===== config.mk =====
export PLATFORM = ihp-sg13g2
export DESIGN_NAME = qdec_lb_syntax_reader
export DESIGN_NICKNAME = d
export VERILOG_FILES = /design/src/rtl/qdec_lb_syntax_reader.sv
export SDC_FILE = /design/constraint.sdc
export NUM_CORES = 1
export LEC_CHECK = 0
export BUFFER_PORTS_ARGS = -buffer_cell sg13g2_buf_2
export CAP_MARGIN = 20
export CORE_UTILIZATION = 55
export DETAILED_ROUTE_END_ITERATION = 16
export GPL_TIMING_DRIVEN = 1
export PLACE_DENSITY = 0.79
export SLEW_MARGIN = 20
export SYNTH_ARGS = -nofsm -noshare
export SYNTH_HDL_FRONTEND = slang
export SYNTH_SLANG_ARGS = --single-unit

===== constraint.sdc =====
create_clock -name clk -period 2.3 [get_ports clk]
set_input_delay 0.23 -clock clk [delete_from_list [all_inputs] [get_ports clk]]
set_output_delay 0.23 -clock clk [all_outputs]
set_load 0.05 [all_outputs]

===== src/rtl/qdec_lb_syntax_reader.sv =====
// qdec_lb_syntax_reader: fetches one CTU worth of syntax bytes from the CABAC
// line buffer after each ctu_done pulse. It then streams them downstream as a
// vld/rdy byte stream and marks the final byte of each CTU with dout_last.
//
// Optional feature: define QDEC_LB_SYNRD_STATS_EN to enable the completed-CTU
// counter on ctu_cnt. When the macro is undefined, ctu_cnt is tied to 0.
//
// The output buffer is fall-through. When it is empty, a byte returning from the
// line buffer is presented directly on dout. This keeps the first-byte latency at
// two cycles after ctu_done.
`timescale 1ns/1ps
module qdec_lb_syntax_reader #(
    parameter int ADDR_W  = 12,
    parameter int BUF_DEP = 2
) (
    input  logic              clk,
    input  logic              rst,
    input  logic              ctu_done,
    input  logic [ADDR_W-1:0] ctu_base,
    input  logic [ADDR_W-1:0] ctu_len,
    output logic [ADDR_W-1:0] lb_raddr,
    output logic              lb_re,
    input  logic [7:0]        lb_dout,
    output logic [7:0]        dout,
    output logic              dout_vld,
    input  logic              dout_rdy,
    output logic              dout_last,
    output logic              busy,
    output logic              overrun_err,
    output logic [15:0]       ctu_cnt
);
    localparam int PW = (BUF_DEP > 1) ? $clog2(BUF_DEP) : 1;
    localparam int CW = $clog2(BUF_DEP + 1);
    localparam logic [ADDR_W:0] REM_ONE = {{ADDR_W{1'b0}}, 1'b1};

    typedef enum logic [1:0] {IDLE, READ, DRAIN} state_t;

    state_t            state_reg, state_next;
    logic [ADDR_W-1:0] rd_ptr_reg;
    logic [ADDR_W:0]   remain_reg;        // one extra bit so len=0 can mean 2**ADDR_W
    logic              inflight_reg;      // read issued last cycle; data on lb_dout now
    logic              inflight_last_reg; // that read was the final byte of the CTU
    logic [7:0]        buf_data_reg [BUF_DEP];
    logic              buf_last_reg [BUF_DEP];
    logic [PW-1:0]     wr_idx_reg, rd_idx_reg;
    logic [CW-1:0]     count_reg, count_next;
    logic              overrun_reg;

    logic              empty, pop, push, buf_pop;
    logic [CW:0]       occupancy;

    // Buffer index advance with wrap at BUF_DEP (which need not be a power of two)
    function automatic logic [PW-1:0] idx_inc(input logic [PW-1:0] idx);
        return (idx == PW'(BUF_DEP - 1)) ? '0 : idx + 1'b1;
    endfunction

    // Stream-side handshake, bypass path and read credit
    always_comb begin
        empty      = (count_reg == '0);
        dout_vld   = !empty || inflight_reg;
        pop        = dout_vld && dout_rdy;
        // A returning byte is only stored if it was not consumed straight from the bypass
        push       = inflight_reg && !(empty && pop);
        buf_pop    = pop && !empty;
        count_next = count_reg + CW'(push) - CW'(buf_pop);
        occupancy  = {1'b0, count_reg} + {{CW{1'b0}}, inflight_reg};
        dout       = 8'h00;
        dout_last  = 1'b0;
        if (!empty) begin
            dout      = buf_data_reg[rd_idx_reg];
            dout_last = buf_last_reg[rd_idx_reg];
        end else if (inflight_reg) begin
            dout      = lb_dout;
            dout_last = inflight_last_reg;
        end
        lb_re    = (state_reg == READ) && (remain_reg != '0) &&
                   (occupancy < (CW+1)'(BUF_DEP));
        lb_raddr = rd_ptr_reg;
        busy     = (state_reg != IDLE);
    end

    // Next-state logic: READ until the final read issues, DRAIN until the buffer empties
    always_comb begin
        state_next = state_reg;
        case (state_reg)
            IDLE:    if (ctu_done) state_next = READ;
            READ:    if (lb_re && remain_reg == REM_ONE) state_next = DRAIN;
            DRAIN:   if (count_next == '0) state_next = IDLE;
            default: state_next = IDLE;
        endcase
    end

    // Control registers: FSM, read pointer, remaining count, in-flight tracking, buffer pointers
    always_ff @(posedge clk) begin
        if (rst) begin
            state_reg         <= IDLE;
            rd_ptr_reg        <= '0;
            remain_reg        <= '0;
            inflight_reg      <= 1'b0;
            inflight_last_reg <= 1'b0;
            wr_idx_reg        <= '0;
            rd_idx_reg        <= '0;
            count_reg         <= '0;
            overrun_reg       <= 1'b0;
        end else begin
            state_reg         <= state_next;
            inflight_reg      <= lb_re;
            inflight_last_reg <= lb_re && (remain_reg == REM_ONE);
            count_reg         <= count_next;
            if (state_reg == IDLE && ctu_done) begin
                rd_ptr_reg <= ctu_base;
                remain_reg <= (ctu_len == '0) ? {1'b1, {ADDR_W{1'b0}}} : {1'b0, ctu_len};
            end else if (lb_re) begin
                rd_ptr_reg <= rd_ptr_reg + 1'b1;
                remain_reg <= remain_reg - 1'b1;
            end
            if (ctu_done && state_reg != IDLE) overrun_reg <= 1'b1;
            if (push)    wr_idx_reg <= idx_inc(wr_idx_reg);
            if (buf_pop) rd_idx_reg <= idx_inc(rd_idx_reg);
        end
    end

    // Buffer storage: one write port per entry, selected by the write index
    for (genvar gi = 0; gi < BUF_DEP; gi++) begin : g_buf
        always_ff @(posedge clk) begin
            if (push && wr_idx_reg == PW'(gi)) begin
                buf_data_reg[gi] <= lb_dout;
                buf_last_reg[gi] <= inflight_last_reg;
            end
        end
    end

    assign overrun_err = overrun_reg;

`ifdef QDEC_LB_SYNRD_STATS_EN
    logic [15:0] ctu_cnt_reg;
    // Count CTUs whose final byte has been handed downstream
    always_ff @(posedge clk) begin
        if (rst)                   ctu_cnt_reg <= '0;
        else if (pop && dout_last) ctu_cnt_reg <= ctu_cnt_reg + 1'b1;
    end
    assign ctu_cnt = ctu_cnt_reg;
`else
    assign ctu_cnt = 16'h0000;
`endif

endmodule


===== ihp-sg13g2_excerpts/config.mk =====
# Some lines of ihp-sg13g2/config.mk
# The design's config.mk overrides what is set with ?=.
export DONT_USE_CELLS += \
sg13g2_lgcp_1 \
sg13g2_sighold \
sg13g2_slgcp_1 \
sg13g2_dfrbp_2
export MIN_ROUTING_LAYER    ?= Metal2
export MAX_ROUTING_LAYER    ?= Metal5

===== ihp-sg13g2_excerpts/tech.lef =====
# Some lines of ihp-sg13g2/lef/sg13g2_tech.lef
LAYER Metal2
  TYPE ROUTING ;
  DIRECTION VERTICAL ;
  PITCH 0.48 ;
  WIDTH 0.20 ;
END Metal2
LAYER Metal3
  TYPE ROUTING ;
  DIRECTION HORIZONTAL ;
  PITCH 0.42 ;
  WIDTH 0.20 ;
END Metal3
LAYER Metal4
  TYPE ROUTING ;
  DIRECTION VERTICAL ;
  PITCH 0.48 ;
  WIDTH 0.20 ;
END Metal4
LAYER Metal5
  TYPE ROUTING ;
  DIRECTION HORIZONTAL ;
  PITCH 0.42 ;
  WIDTH 0.20 ;
END Metal5
# Some lines of ihp-sg13g2/lef/sg13g2_stdcell.lef
SITE CoreSite
  CLASS CORE ;
  SIZE 0.48 BY 3.78 ;
END CoreSite

===== ihp-sg13g2_excerpts/setRC.tcl =====
# Some lines of ihp-sg13g2/setRC.tcl
# Resistance in kohm and capacitance in pF, per um of wire. Final timing uses extracted values instead.
set_layer_rc -layer Metal2 -resistance 2.53519E-03 -capacitance 1.69121E-04
set_layer_rc -layer Metal3 -resistance 1.54329E-03 -capacitance 1.82832E-04
set_layer_rc -layer Metal4 -resistance 6.31424E-04 -capacitance 1.66454E-04
set_layer_rc -layer Metal5 -resistance 6.84051E-04 -capacitance 8.57431E-05
set_wire_rc -signal -resistance 2.07259E-03 -capacitance 1.73072E-04
set_wire_rc -clock -resistance 2.48603E-03 -capacitance 1.44812E-04

===== ihp-sg13g2_excerpts/cells.lib =====
/* Parts of the Liberty data used for synthesis and timing (excerpt, values as in the source).
   Cells: for some kinds of gate, the type with the most total area after synthesis (run 1). It also
   covers part of the worst setup path after synthesis (run 1). Delay tables are given for some arcs
   of that path, cut to the rows and columns near its slews and loads. The other tables are samples,
   cut to their first index points. Other cells, attributes and tables are omitted. */
/* ihp-sg13g2/lib/sg13g2_stdcell_typ_1p20V_25C.lib */
library (sg13g2_stdcell_typ_1p20V_25C) {
  delay_model : table_lookup;
  capacitive_load_unit (1,pf);
  leakage_power_unit : "1pW";
  time_unit : "1ns";
  voltage_unit : "1V";
  input_threshold_pct_fall : 50;
  input_threshold_pct_rise : 50;
  nom_temperature : 25;
  nom_voltage : 1.2;
  output_threshold_pct_fall : 50;
  output_threshold_pct_rise : 50;
  slew_lower_threshold_pct_fall : 20;
  slew_lower_threshold_pct_rise : 20;
  slew_upper_threshold_pct_fall : 80;
  slew_upper_threshold_pct_rise : 80;
  operating_conditions (sg13g2_stdcell_typ_1p20V_25C) {
    process : 1;
    temperature : 25;
    voltage : 1.2;
  }
  power_lut_template (POWER_7x7ds1) {
    variable_1 : input_transition_time;
    variable_2 : total_output_net_capacitance;
  }
  lu_table_template (TIMING_DELAY_7x7ds1) {
    variable_1 : input_net_transition;
    variable_2 : total_output_net_capacitance;
  }
  power_lut_template (passive_POWER_7x1ds1) {
    variable_1 : input_transition_time;
  }
  cell (sg13g2_buf_1) {
    area : 7.2576;
    cell_leakage_power : 110.317;
    pin (X) {
      direction : "output";
      function : "A";
      timing () {
        related_pin : "A";
        timing_sense : positive_unate;
        timing_type : combinational;
        cell_fall (TIMING_DELAY_7x7ds1) {
          index_1 ("0.0186, 0.0966");
          index_2 ("0.0234, 0.039");
          values ( \
            "0.107891, 0.142774", \
            "0.142136, 0.177085" \
          );
        }
      }
    }
    pin (A) {
      direction : "input";
      capacitance : 0.00226339;
      rise_capacitance : 0.00229273;
      fall_capacitance : 0.00223405;
    }
  }
  cell (sg13g2_buf_2) {
    area : 9.072;
    pin (X) {
      direction : "output";
      function : "A";
      timing () {
        related_pin : "A";
        timing_sense : positive_unate;
        timing_type : combinational;
        cell_rise (TIMING_DELAY_7x7ds1) {
          index_1 ("0.0186, 0.0966");
          index_2 ("0.001, 0.0468");
          values ( \
            "0.0560683, 0.126202", \
            "0.0935084, 0.164723" \
          );
        }
      }
    }
    pin (A) {
      direction : "input";
      capacitance : 0.00261926;
      rise_capacitance : 0.002663;
      fall_capacitance : 0.00257552;
    }
  }
  cell (sg13g2_dfrbpq_1) {
    area : 48.9888;
    cell_leakage_power : 510.516;
    pin (Q) {
      direction : "output";
      function : "IQ";
      timing () {
        related_pin : "CLK";
        timing_sense : non_unate;
        timing_type : rising_edge;
        cell_rise (TIMING_DELAY_7x7ds1) {
          index_1 ("0.0186, 0.0966, 0.174");
          index_2 ("0.001, 0.0234");
          values ( \
            "0.156312, 0.221556", \
            "0.193883, 0.259702", \
            "0.219552, 0.28525" \
          );
        }
      }
    }
    pin (CLK) {
      direction : "input";
      capacitance : 0.00276968;
      rise_capacitance : 0.00296935;
      fall_capacitance : 0.00253673;
      internal_power () {
        rise_power (passive_POWER_7x1ds1) {
          index_1 ("0.0186, 0.0966");
          values ( \
            "0.0110468, 0.0106605" \
          );
        }
      }
    }
    pin (D) {
      direction : "input";
      capacitance : 0.00141962;
      rise_capacitance : 0.00140953;
      fall_capacitance : 0.00142972;
    }
    pin (RESET_B) {
      direction : "input";
      capacitance : 0.00508666;
      rise_capacitance : 0.00509659;
      fall_capacitance : 0.00507838;
    }
    ff (IQ,IQN) {
      clear : "RESET_B'";
      clocked_on : "CLK";
      next_state : "D";
    }
  }
  cell (sg13g2_mux2_1) {
    area : 18.144;
    cell_leakage_power : 246.339;
    pin (X) {
      direction : "output";
      function : "(!S*A0)+(S*A1)";
      internal_power () {
        related_pin : "S";
        rise_power (POWER_7x7ds1) {
          index_1 ("0.0186, 0.0966");
          index_2 ("0.001, 0.0234");
          values ( \
            "0.00907677, 0.00945737", \
            "0.00898543, 0.00934673" \
          );
        }
      }
    }
    pin (A0) {
      direction : "input";
      capacitance : 0.00278055;
      rise_capacitance : 0.00282301;
      fall_capacitance : 0.00273808;
    }
    pin (A1) {
      direction : "input";
      capacitance : 0.00288461;
      rise_capacitance : 0.0029269;
      fall_capacitance : 0.00284232;
    }
    pin (S) {
      direction : "input";
      capacitance : 0.00505031;
      rise_capacitance : 0.00509659;
      fall_capacitance : 0.00500403;
    }
  }
  cell (sg13g2_nor2_1) {
    area : 7.2576;
    pin (Y) {
      direction : "output";
      function : "!(A+B)";
      timing () {
        related_pin : "A";
        timing_sense : negative_unate;
        timing_type : combinational;
        cell_fall (TIMING_DELAY_7x7ds1) {
          index_1 ("0.0186, 0.0966");
          index_2 ("0.001, 0.0234, 0.039");
          values ( \
            "0.025147, 0.0766595, 0.111257", \
            "0.0514367, 0.123247, 0.160424" \
          );
        }
      }
    }
    pin (A) {
      direction : "input";
      capacitance : 0.00304068;
      rise_capacitance : 0.00301218;
      fall_capacitance : 0.00306918;
    }
    pin (B) {
      direction : "input";
      capacitance : 0.00291906;
      rise_capacitance : 0.00299277;
      fall_capacitance : 0.00284534;
    }
  }
  cell (sg13g2_o21ai_1) {
    area : 9.072;
    cell_leakage_power : 126.64;
    pin (Y) {
      direction : "output";
      function : "!((A1+A2)*B1)";
      timing () {
        related_pin : "A1";
        timing_sense : negative_unate;
        timing_type : combinational;
        cell_rise (TIMING_DELAY_7x7ds1) {
          index_1 ("0.0966, 0.174");
          index_2 ("0.039, 0.0648");
          values ( \
            "0.363672, 0.540956", \
            "0.391799, 0.569293" \
          );
        }
      }
    }
    pin (A1) {
      direction : "input";
      capacitance : 0.00337155;
      rise_capacitance : 0.00346418;
      fall_capacitance : 0.00327892;
    }
    pin (A2) {
      direction : "input";
      capacitance : 0.0033406;
      rise_capacitance : 0.00352754;
      fall_capacitance : 0.00315366;
    }
    pin (B1) {
      direction : "input";
      capacitance : 0.00320963;
      rise_capacitance : 0.00329962;
      fall_capacitance : 0.00311964;
    }
  }
}

Word level (Yosys, flattened, before mapping)
Memories as Yosys holds them, arrays and structs flattened. A register that Yosys moved wholly into a read port is not among the register bits. Cells that the tools add are included.

Output and inout bits: 41. Word-level logic and storage cells: 79. Memory bits (read-only): 0. Input port bits: 36. Memory bits (writable): 18. Memories kept: 2. Flip-flop bits (word level): 34. Bits in latches: 0.

Multipliers: 0. Bitwise operators: 1. Reductions and logical operators: 24. Shift operators: 0. Magnitude comparators: 1. Add/subtract/negate cells: 7. Eq/ne operators: 6. Multiplexer cells: 29. Divide/modulo/power cells: 0.

Memory list: buf_data_reg (depth 2, bits a word 8, rd ports 1, clocked after memory_dff 1, write ports 1, RTL line 43) `logic [7:0] buf_data_reg [BUF_DEP];`; buf_last_reg (depth 2, bits a word 1, rd ports 1, clocked after memory_dff 1, write ports 1, RTL line 44) `logic buf_last_reg [BUF_DEP];`.

Operators by type and width (number): two-way mux 13 bit (3); two-way mux 12 bit (2); two-way mux 8 bit (3); two-way mux 1 bit (17); == test 13 x 1 -> 1 bit, second input constant (1); nonzero test 13 bit (1); subtractor 13 x 1 -> 13 bit, second input constant (1); adder 12 x 1 -> 12 bit, second input constant (1); zero test 12 bit (1); logical AND 1 bit (11); OR reduction 8 bit (1); zero test 2 bit (3); two-way mux 2 bit (3); case mux 2 bit (3 select lines) (1); inequality test 2 bit, second input constant (2); nonzero test 2 bit (2); adder 2 x 1 -> 3 bit (1); less-than comparator 3 x 2 -> 1 bit, second input constant (1); AND reduction 3 bit (1); adder 1 bit, second input constant (2); adder 2 x 1 -> 2 bit (1); == test 2 x 1 -> 1 bit, second input constant (1); == test 2 bit, second input constant (1); zero test 1 bit (2); 5 further kinds (5).

Depth between registers and ports, before layout
Gate-level depths: netlist (run 1).

Word-level depth: 12. Gate-level depth with buffers: 7. Gate-level depth less buffers: 5.

Worst setup path after synthesis (run 1)
OpenSTA, ideal clock, no wires.

Path type: reg-to-output. Start: reg count_reg[0]. End: out dout[0]. Buffers on the path: 3. Stages on the path, launching flop included: 6. Slack: 1036 ps. Data required time: 2070 ps. Data arrival time: 1034 ps. Path through: dfrbpq_1 > buf_2 > nor2_1 > buf_1 > buf_1 > o21ai_1.

Longest elaborated chain between the ends: 2.

Ends and longest elaborated chain: start: declaration (RTL line 46) `logic [CW-1:0] count_reg, count_next;`; start signal: assignment (RTL line 109) `count_reg <= count_next;`; zero test 2 bit (RTL line 59) `empty = (count_reg == '0);`; two-way mux 8 bit (RTL line 69) `if (!empty) begin`; end: declaration (RTL line 24) `output logic [7:0] dout,`.

Every way passes these cells.

Worst setup path in the final report (run 1)
Start: reg count_reg[1]. End: out dout[7].

Same word-level chain as after synthesis.

Cells and area after synthesis (run 1), for the excerpt's cell types
Cells by type: dfrbpq_1 (number 53, total area 2596.4 sq um); mux2_1 (number 23, total area 417.3 sq um); o21ai_1 (number 41, total area 372.0 sq um); buf_1 (number 33, total area 239.5 sq um); nor2_1 (number 21, total area 152.4 sq um); buf_2 (number 3, total area 27.2 sq um); types not in the excerpt (24) (number 166, total area 1705.5 sq um); total (number 340, total area 5510.3 sq um).

Cell delays on the worst setup path before layout (run 1)
OpenSTA, ideal clock, no wires.

Path type: reg-to-output. Launch clock arrival: 0.0000 ns.

Arc by arc: dfrbpq_1 (arc CLK to Q, edges rise to rise, input slew 0.0000 ns, fanout 1, output load 0.0027 pF, arc delay 0.1522 ns, output arrival 0.1522 ns); buf_2 (arc A to X, edges rise to rise, input slew 0.0235 ns, fanout 9, output load 0.0272 pF, arc delay 0.0986 ns, output arrival 0.2508 ns); nor2_1 (arc A to Y, edges rise to fall, input slew 0.0660 ns, fanout 2, output load 0.0052 pF, arc delay 0.0532 ns, output arrival 0.3040 ns); buf_1 (arc A to X, edges fall to fall, input slew 0.0361 ns, fanout 10, output load 0.0280 pF, arc delay 0.1258 ns, output arrival 0.4298 ns); buf_1 (arc A to X, edges fall to fall, input slew 0.0935 ns, fanout 10, output load 0.0324 pF, arc delay 0.1609 ns, output arrival 0.5906 ns); o21ai_1 (arc A1 to Y, edges fall to rise, input slew 0.1070 ns, fanout 1, output load 0.0500 pF, arc delay 0.4430 ns, output arrival 1.0337 ns).

Data arrival time: 1.0337 ns. Data required time: 2.0700 ns. Slack: 1.0363 ns.

==> impl_results.md, run 1 <==
- Drt first pass iters: 4
- Worst slew pin tran: approximately 0.33 ns
- Predominant post-synthesis flop cell: dfrbpq_1
- Simple-gate share of the synthesized area: 22.7%
- Cell Count, Final, Fillers Out: ~470
- Clock buffer depth: 2
- Synth top cells by count: 53 x dfrbpq_1, 41 x o21ai_1, 33 x buf_1, 23 x a21oi_1, 23 x mux2_1
- Initial antenna violation count: 0
- Max reg flops: 16
- Routed len/inst: roughly 22 µm
- DRC viols: 0
- Cells after Synth: 340
- Max-fanout violation count: 0
- Pins Over Slew Limit: 0
- Critical Path End Type: output port
- XOR/XNOR Fraction of Synth Area: 2.37%
- DR vias: between 2k and 3k
- Antenna Cells: 0
- Largest family of logic cells by synthesized area: simple AND/OR/NAND/NOR gates
- Final worst path period need: 1.59 ns
- CP startpoint kind: register
- CP dominant cell by count: buf_1
- Setup CP Type: register to output port
- DR WL Metal3: 4300 µm
- Skew final: 0.00557 ns
- Via density: 5.57
- Initial Utilization: 56.4%
- CP Data Required Time: slightly above 2 ns
- Core area: 9770 µm²
- Total CTS buffers: 9
- Nets: 504
- Worst path slowest cell: nor2_1
- Clk sinks: between 50 and 60
- Tap Cells: 0
- Inst Count DP: 457
- Worst-path clk slew: around 0.05 ns
- Post-synthesis mux area share: 7.57%
- Total grt overflow: 0
- Final Cell Area: 6600 µm²
- H-tree levels: 3
- TritonCTS clock tree: built
- Die width: ~140 µm
- DP Wirelength: 8460 µm
- I/O Pins: 77
- PortBufs: 60
- Share of the synthesized area in the top cell type: 47.1%
- Drt total wl: just over 10,000 µm
- Remaining antenna violation count: 0
- Worst-Skew Late Latency: 0.24 ns
- Final setup fails: 0
- Pin count of the biggest net entering global routing: 9
- Critical Path, Cell by Cell: buf_1 -> nor2_1 -> buf_1 -> nand3_1 -> o21ai_1 -> buf_2
- Synth area leaders: dfrbpq_1 47%, mux2_1 7.6%, o21ai_1 6.8%, buf_1 4.3%, a21oi_1 3.8%
- Final Wtd Congestion: between 0.5 and 0.6
- Sequential cell area fraction in the yosys report: 47.1%
- Power Density: about 330 nW/µm²
- Vias in the first global route: around 2.7k
- WP data arrival: approximately 1.4 ns
- Share of cells above drive strength 1: 15.8%
- Global-route usage over all layers: around 8.0%
- Row Count: 26
- Final Hold Viols: 0
- Final period utilization: 69.3%
- YS warnings: 1
- Syn avg cell area: 16.2 µm²
- Yosys top cell by area: dfrbpq_1
- Core Util, Final: between 60% and 70%
- Setup TNS Final: 0 ns
- Outcome: complete, no violations
- Top-count cell post-synth: dfrbpq_1
- Layout area overhead: 19.8%
- CP Max Fanout: 8
- Die area: 18,300 µm²
- CTS Hold Bufs: 0
- Root cell of the clock tree: buf_4
- LEAKAGE: 226 nW
- Relative slew slack: 86.7%
- Netlist Area Pre-Place: 5510 µm²
- Fmax: 628 MHz
- Cts repair resizes: 0
- Compound-cell area share of the yosys netlist: between 10% and 20%
- Worst Hold Class: input pin to register
- Post-CTS setup buffers: 0
- CP max stage delay: 0.25 ns
- Distinct cells, synth: 30
- Metal2 WL: 5960 µm
- Area after DPL: 6460 µm²
- VDD IR max: 4380 µV
- Die height: 135 µm
- DR iter-0 viols: between 150 and 200
- RSZ-0062 raised after global routing: false
- Metal4 WL: about 140 µm
- Synth Register Bits: 53
- Max Cap Viol: 0
- First-pass GRT wire length: 16,300 µm
==> kinds of logic after synthesis <==
group / after synthesis
AND/OR/NAND/NOR: 129
AO/OA/AOI/OAI: 77
flip-flops: 53
buffers and inverters: 47
multiplexers: 23
XOR/XNOR: 9
other: 2
==> cell usage in the layout, fill, tap and decap left out, drive strengths merged <==
cell type	synthesis	layout
mux2	23	23
a21oi	24	24
nor2	22	22
tielo	1	16
xnor2	4	4
dfrbpq	53	53
inv	10	13
and4	7	7
or4	1	1
xor2	5	5
or2	8	8
nand3b	3	3
nor4	14	14
nand2	15	15
and2	6	6
nor3	9	9
and3	4	4
a221oi	11	11
nand3	18	18
nor2b	14	14
buf	37	96
nand4	8	8
o21ai	41	41
a21o	1	1
tiehi	1	53
==> metrics by stage <==
step           worst slack (ns)  total power, W  hold slack [ns]
3_5_place_dp              0.874         0.00186            0.279
5_1_grt                   0.531         0.00228            0.141
6_report                  0.707         0.00219            0.174
3_3_place_gp              0.959         0.00184            0.274
2_1_floorplan              1.04         0.00175            0.288
4_1_cts                   0.672         0.00220            0.166
==> final timing paths <==
check / startpoint / slack (ns) / end / cells after the start
setup / recovery: count_reg[1] / 0.71 / dout[7] / 6
hold / removal: ctu_base[0] / 0.17 / lb_raddr[0] / 3
setup reg to reg: count_reg[1] / 0.89 / buf_data_reg[0][6] / 6
hold reg to reg: overrun_err / 0.29 / overrun_err / 2
==> critical path: cells and delay by family, from the launching register on <==
| kind | cells | cell delay (ns) |
|---|---|---|
| simple gates | 2 | 0.37 |
| compound gates | 1 | 0.06 |
| buf+inv | 3 | 0.53 |
| flops | 1 | 0.18 |
==> area by class of cell <==
type	count	area (µm²)
fillers	502	3160
flip-flops and latches	53	2600
multi-input cells	238	2560
repair buffers	87	740
tie cells	69	501
clock buffers	9	131
inverters	10	54.4
clock inverters	3	16.3
==> metal layers <==
metal / vias to the layer above / share of wire (%) / global-route usage, %
Metal5: - / 0 / 0
Metal1: 1434 / - / -
Metal4: 0 / 1.3 / 0
Metal2: 1147 / 57 / 21.3
Metal3: 32 / 41 / 11.6
==> where the power goes <==
part	switching (W)	internal, W	total [W]
Combinational	0.000240	0.000157	0.000397
Clock	0.000199	0.000148	0.000348
Sequential	0.0000528	0.00139	0.00144
Total	0.000492	0.00170	0.00219
Power figures use the tool's default switching activity.
==> run 2, diff against run 1 <==
- clock period: 2.3 -> 1.63 ns (I/O delays scaled with it)
==> run 2 against run 1 <==
Net effect:
- clock-buffer cell count unchanged
- critical endpoint is now lb_re
- utilization grew 0.24 points
- critical path depth decreased by 2
- combinational power grew 41%
- largest cell class unchanged
==> impl_results.md, run 2 (synthesized netlist as in run 1, its figures left out) <==
- Outcome: complete, no violations
- Post-CTS setup buffers: 0
- Setup TNS Final: 0 ns
- Setup CP Type: register to output port
- Total CTS buffers: 9
- Critical Path, Cell by Cell: nor2b_1 -> nand3_1 -> a21oi_2 -> buf_2
- R2R cell count: 6
- DR iter-0 viols: 198
- RSZ-0062 raised after global routing: false
- Die area: 18,300 µm²
- Relative slew slack: roughly 87%
- Root cell of the clock tree: buf_4
- Worst path slowest cell: dfrbpq_1
- Critical Path End Type: output port
- Fillers: 509
- Final WS setup: 0.191 ns
- Nets: 507
- Max Cap Viol: 0
- Layout area overhead: 20.3%
- Via density: 5.71
- Pin count of the biggest net entering global routing: 9
- Power Density: 467 nW/µm²
- Final setup fails: 0
- R2r startpoint: state_reg[0]
- Antenna Cells: 0
- WP data arrival: around 1.3 ns
- First-pass GRT wire length: 16,800 µm
- Tap Cells: 0
- Total grt overflow: 0
- Fmax: 695 MHz
- Core Util, Final: roughly two thirds
- Core area: 9770 µm²
- Max-fanout violation count: 0
- Reg-to-Reg End: remain_reg[10]
- CTS Hold Bufs: 0
- Remaining antenna violation count: 0
- I/O Pins: slightly below 80
- Worst Hold Class: input pin to register
- Initial Utilization: a little under three fifths
- Pre-CTS setup slack: 0.276 ns
- Hold endpoint: remain_reg[0]
- Share of cells above drive strength 1: 15.9%
- Routed len/inst: ~22 µm
- Final Hold Viols: 0
- DR WL Metal3: 4360 µm
- DR vias: 2,693
- Drt first pass iters: 4
- Row Count: 26
- Final Wtd Congestion: 0.510
- Cts repair resizes: 0
- Die height: 135 µm
- Metal4 WL: 146 µm
- Reg2reg setup slack: 0.25 ns
- Most frequent cells in the layout: 61 x buf_2, 53 x dfrbpq_1, 53 x tiehi, 41 x o21ai_1, 29 x buf_1
- H-tree levels: 3
- Crit path max-delay family: simple AND/OR/NAND/NOR gates
- Hold Startpoint: ctu_len[0]
- TritonCTS clock tree: built
- DP Wirelength: 8410 µm
- LEAKAGE: 222 nW
- Worst-path clk slew: 0.05 ns
- Worst slew pin tran: about 0.32 ns
- Metal2 WL: just under 6000 µm
- Commonest non-fill, non-tap cell in the layout: buf_2
- Worst-Skew Late Latency: between 0.2 and 0.25 ns
- CP Data Required Time: 1.47 ns
- Global-route usage over all layers: 8.08%
- Pins Over Slew Limit: 0
- CP max stage delay: 0.24 ns
- VDD IR max: 3110 µV
- DRC viols: 0
- Die width: 135 µm
- CP startpoint kind: register
- WP buf/inv: 1
- Clk sinks: 53
- Clock buffer depth: 2
- Skew final: 0.00677 ns
- Final worst path period need: 1.44 ns
- Max reg flops: 16
- PortBufs: 60
- Initial antenna violation count: 0
- CP Max Fanout: 8
- Drt total wl: 10,400 µm
- Vias in the first global route: 2,839
- Hold Path Depth: 3
- Final period utilization: 88.3%
-- run 2: changes by cell type in the layout (fill, tap and decap cells not counted), sizes merged --
cell and delta:
buf +3
-- run 2: how the worst max path moves through the flow --
stage | start | to | slack (ns) | cells past startpoint
finish | state_reg[0] | lb_re | 0.19 | 4
global route | state_reg[0] | lb_re | 0.06 | 4
CTS | state_reg[0] | lb_re | 0.18 | 4
detailed placement | state_reg[0] | remain_reg[10] | 0.28 | 6
global placement | state_reg[0] | remain_reg[10] | 0.30 | 6
floorplan | state_reg[0] | lb_raddr[3] | 0.40 | 6
-- run 2: power by group --
group          switching, W  internal [W]
Combinational      0.000337      0.000223
Sequential        0.0000732       0.00196
Clock              0.000287      0.000210
-- run 2: cell type report --
cell class | count | area (µm²) | share of cell area, %
flip-flops and latches | 53 | 2600 | 39.2
multi-input cells | 238 | 2560 | 38.7
repair buffers | 90 | 764 | 11.5
tie cells | 69 | 501 | 7.56
clock buffers | 9 | 131 | 1.97
inverters | 10 | 54.4 | 0.821
clock inverters | 3 | 16.3 | 0.246
-- run 2: worst min-delay path: stages --
cell and delay [ns]:
buf_2 0.07, nand2_1 0.04, o21ai_1 0.05
-- run 2: through the flow --
stage / total power (W) / hold WS (ns) / instances / area, µm²
final: 0.00309 / 0.116 / 472 / 6630
after floorplan: 0.00247 / 0.268 / 407 / 6000
after global placement: 0.00260 / 0.279 / 460 / 6480
after CTS: 0.00311 / 0.104 / 472 / 6630
after detailed placement: 0.00261 / 0.276 / 460 / 6480
after global routing: 0.00322 / 0.0982 / 472 / 6630
-- run 2: per-layer routing --
metal,GRT usage (%),part of all wire [%]
Metal3,11.9,42
Metal5,0,0
Metal4,0,1.4
Metal2,21.6,57
==> run 3, diff against run 2 <==
- CELL_PAD_IN_SITES_DETAIL_PLACEMENT: default -> 1
- CELL_PAD_IN_SITES_GLOBAL_PLACEMENT: default -> 2
- CORE_UTILIZATION: 55 -> 35
- CTS_BUF_LIST: default -> sg13g2_buf_4 sg13g2_buf_8 sg13g2_buf_16
- PLACE_DENSITY: 0.79 -> 0.78
==> run 3 against run 2 <==
Net effect:
- largest cell class unchanged
- clock power rose by 3%
- setup slack worse by 0.038 ns
- non-clock buffer count rose by 2
- clock-buffer cell count is the same
- combinational power grew 3%
- critical path depth up 2
==> impl_results.md, run 3 (synthesized netlist as in run 1, its figures left out) <==
- Outcome: complete, no violations
- WP buf/inv: 3
- Pins Over Slew Limit: 0
- FF/Latch Area: 2600 µm²
- Worst Hold Class: input pin to register
- Clk sinks: 53
- Initial Utilization: 36.5%
- Worst slew pin tran: 0.365 ns
- Root cell of the clock tree: buf_4
- CP startpoint kind: register
- Max Cap Viol: 0
- Initial antenna violation count: 0
- Tap Cells: 0
- Critical Path, Cell by Cell: nor2b_1 -> nand3_1 -> buf_4 -> a21oi_2 -> buf_1 -> buf_2
- Area occupied by multi-input gates: roughly 2600 µm²
- Final WS setup: 0.153 ns
- Max reg flops: 16
- R2R cell count: 6
- Final Wtd Congestion: 0.517
- Row Count: 32
- Vias in the first global route: roughly 3k
- Drt first pass iters: 4
- Routed len/inst: 25.5 µm
- Fmax: 677 MHz
- Final period utilization: 90.6%
- Nets: 509
- Die height: 160 µm
- Final Hold Viols: 0
- CP max stage delay: 0.23 ns
- Clock buffer depth: 2
- DR vias: 2,646
- Via density: 5.58
- PortBufs: 60
- Drt total wl: 12,100 µm
- LEAKAGE: 510 nW
- Crit path max-delay family: buffers and inverters
- H-tree levels: 3
- Relative slew slack: 85.5%
- Core area: approximately 15,000 µm²
- Pre-CTS setup slack: 0.251 ns
- Critical Path End Type: output port
- Hold Path Depth: 3
- Worst path slowest cell: dfrbpq_1
- CP Data Required Time: 1.47 ns
- Total grt overflow: 0
- Remaining antenna violation count: 0
- RSZ-0062 raised after global routing: false
- VDD IR max: 9650 µV
- Total CTS buffers: 9
- Worst-path clk slew: 0.06 ns
- CP Max Fanout: 7
- Die width: between 150 and 200 µm
- Most frequent cells in the layout: 61 x buf_2, 53 x dfrbpq_1, 53 x tiehi, 41 x o21ai_1, 29 x buf_1
- Commonest non-fill, non-tap cell in the layout: buf_2
- WP data arrival: 1.31 ns
- Setup TNS Final: 0 ns
- Global-route usage over all layers: 6.47%
- Skew final: 0.00901 ns
- Antenna Cells: 0
- Layout area overhead: 21.1%
- DRC viols: 0
- Worst-Skew Late Latency: 0.24 ns
- Final setup fails: 0
- Fillers: 1,090
- Power Total: 0.00312 W
- Levels on crit path: 6
- Core Util, Final: between 40% and 50%
- Setup CP Type: register to output port
- Max-fanout violation count: 0
- I/O Pins: 77
- CTS Hold Bufs: 0
- TritonCTS clock tree: built
- Share of cells above drive strength 1: 16.5%
- Die area: 25,800 µm²
- Power Density: 468 nW/µm²
- Pin count of the biggest net entering global routing: 9
- DP Wirelength: 9710 µm
- Final worst path period need: 1.48 ns
- DR iter-0 viols: 86
- First-pass GRT wire length: 19,400 µm
[run 3: changes by cell type in the layout (fill, tap and decap cells not counted)]
cell / previous run / this run
buf_4: 9 / 10
buf_8: 0 / 1
nor3_1: 9 / 8
nor3_2: 0 / 1
[run 3: layer usage]
metal	vias to the layer above	share of wire [%]	wire length, µm	track usage [%]
Metal1	1448	-	-	-
Metal2	1179	56	6820	16.6
Metal3	19	43	5210	10.1
Metal4	0	0.46	55	0
Metal5	-	0	0	0
[run 3: what timing repair did]
action	4_1_cts	5_1_grt
setup buffers	0	2
setup endpoints to repair	0	1
endpoints found under the hold margin	0	0
gates resized for setup	0	1
[run 3: worst paths after layout]
check / start / to / slack, ns
worst max-delay path: state_reg[0] / lb_re / 0.15
worst min-delay path: ctu_base[0] / lb_raddr[0] / 0.11
worst max register to register: count_reg[0] / remain_reg[11] / 0.28
worst min register to register: overrun_err / overrun_err / 0.30
[run 3: metrics by stage]
step                      hold WS (ns)  std cells  cell area [µm²]
after floorplan                  0.268        407             6000
after CTS                        0.101        472             6640
final                            0.108        474             6670
after detailed placement         0.288        460             6500
after global routing            0.0821        474             6670
after global placement           0.278        460             6500
[run 3: worst min-delay path: stages]
cell	delay (ns)
buf_2	0.06
nand2_1	0.05
o21ai_1	0.05
[run 3: final cells by class]
cell class	count	share of cell area (%)
sequential	53	38.9
multi-input combinational	238	38.5
timing repair buffer	92	12.0
tie	69	7.51
clock buffer	9	1.96
inverter	10	0.816
clock inverter	3	0.245
[run 3: report_power, final]
| group | switching (W) | total [W] | internal (W) |
|---|---|---|---|
| combinational | 0.000347 | 0.000577 | 0.000230 |
| clock | 0.000301 | 0.000511 | 0.000210 |
| sequential | 0.0000741 | 0.00204 | 0.00196 |
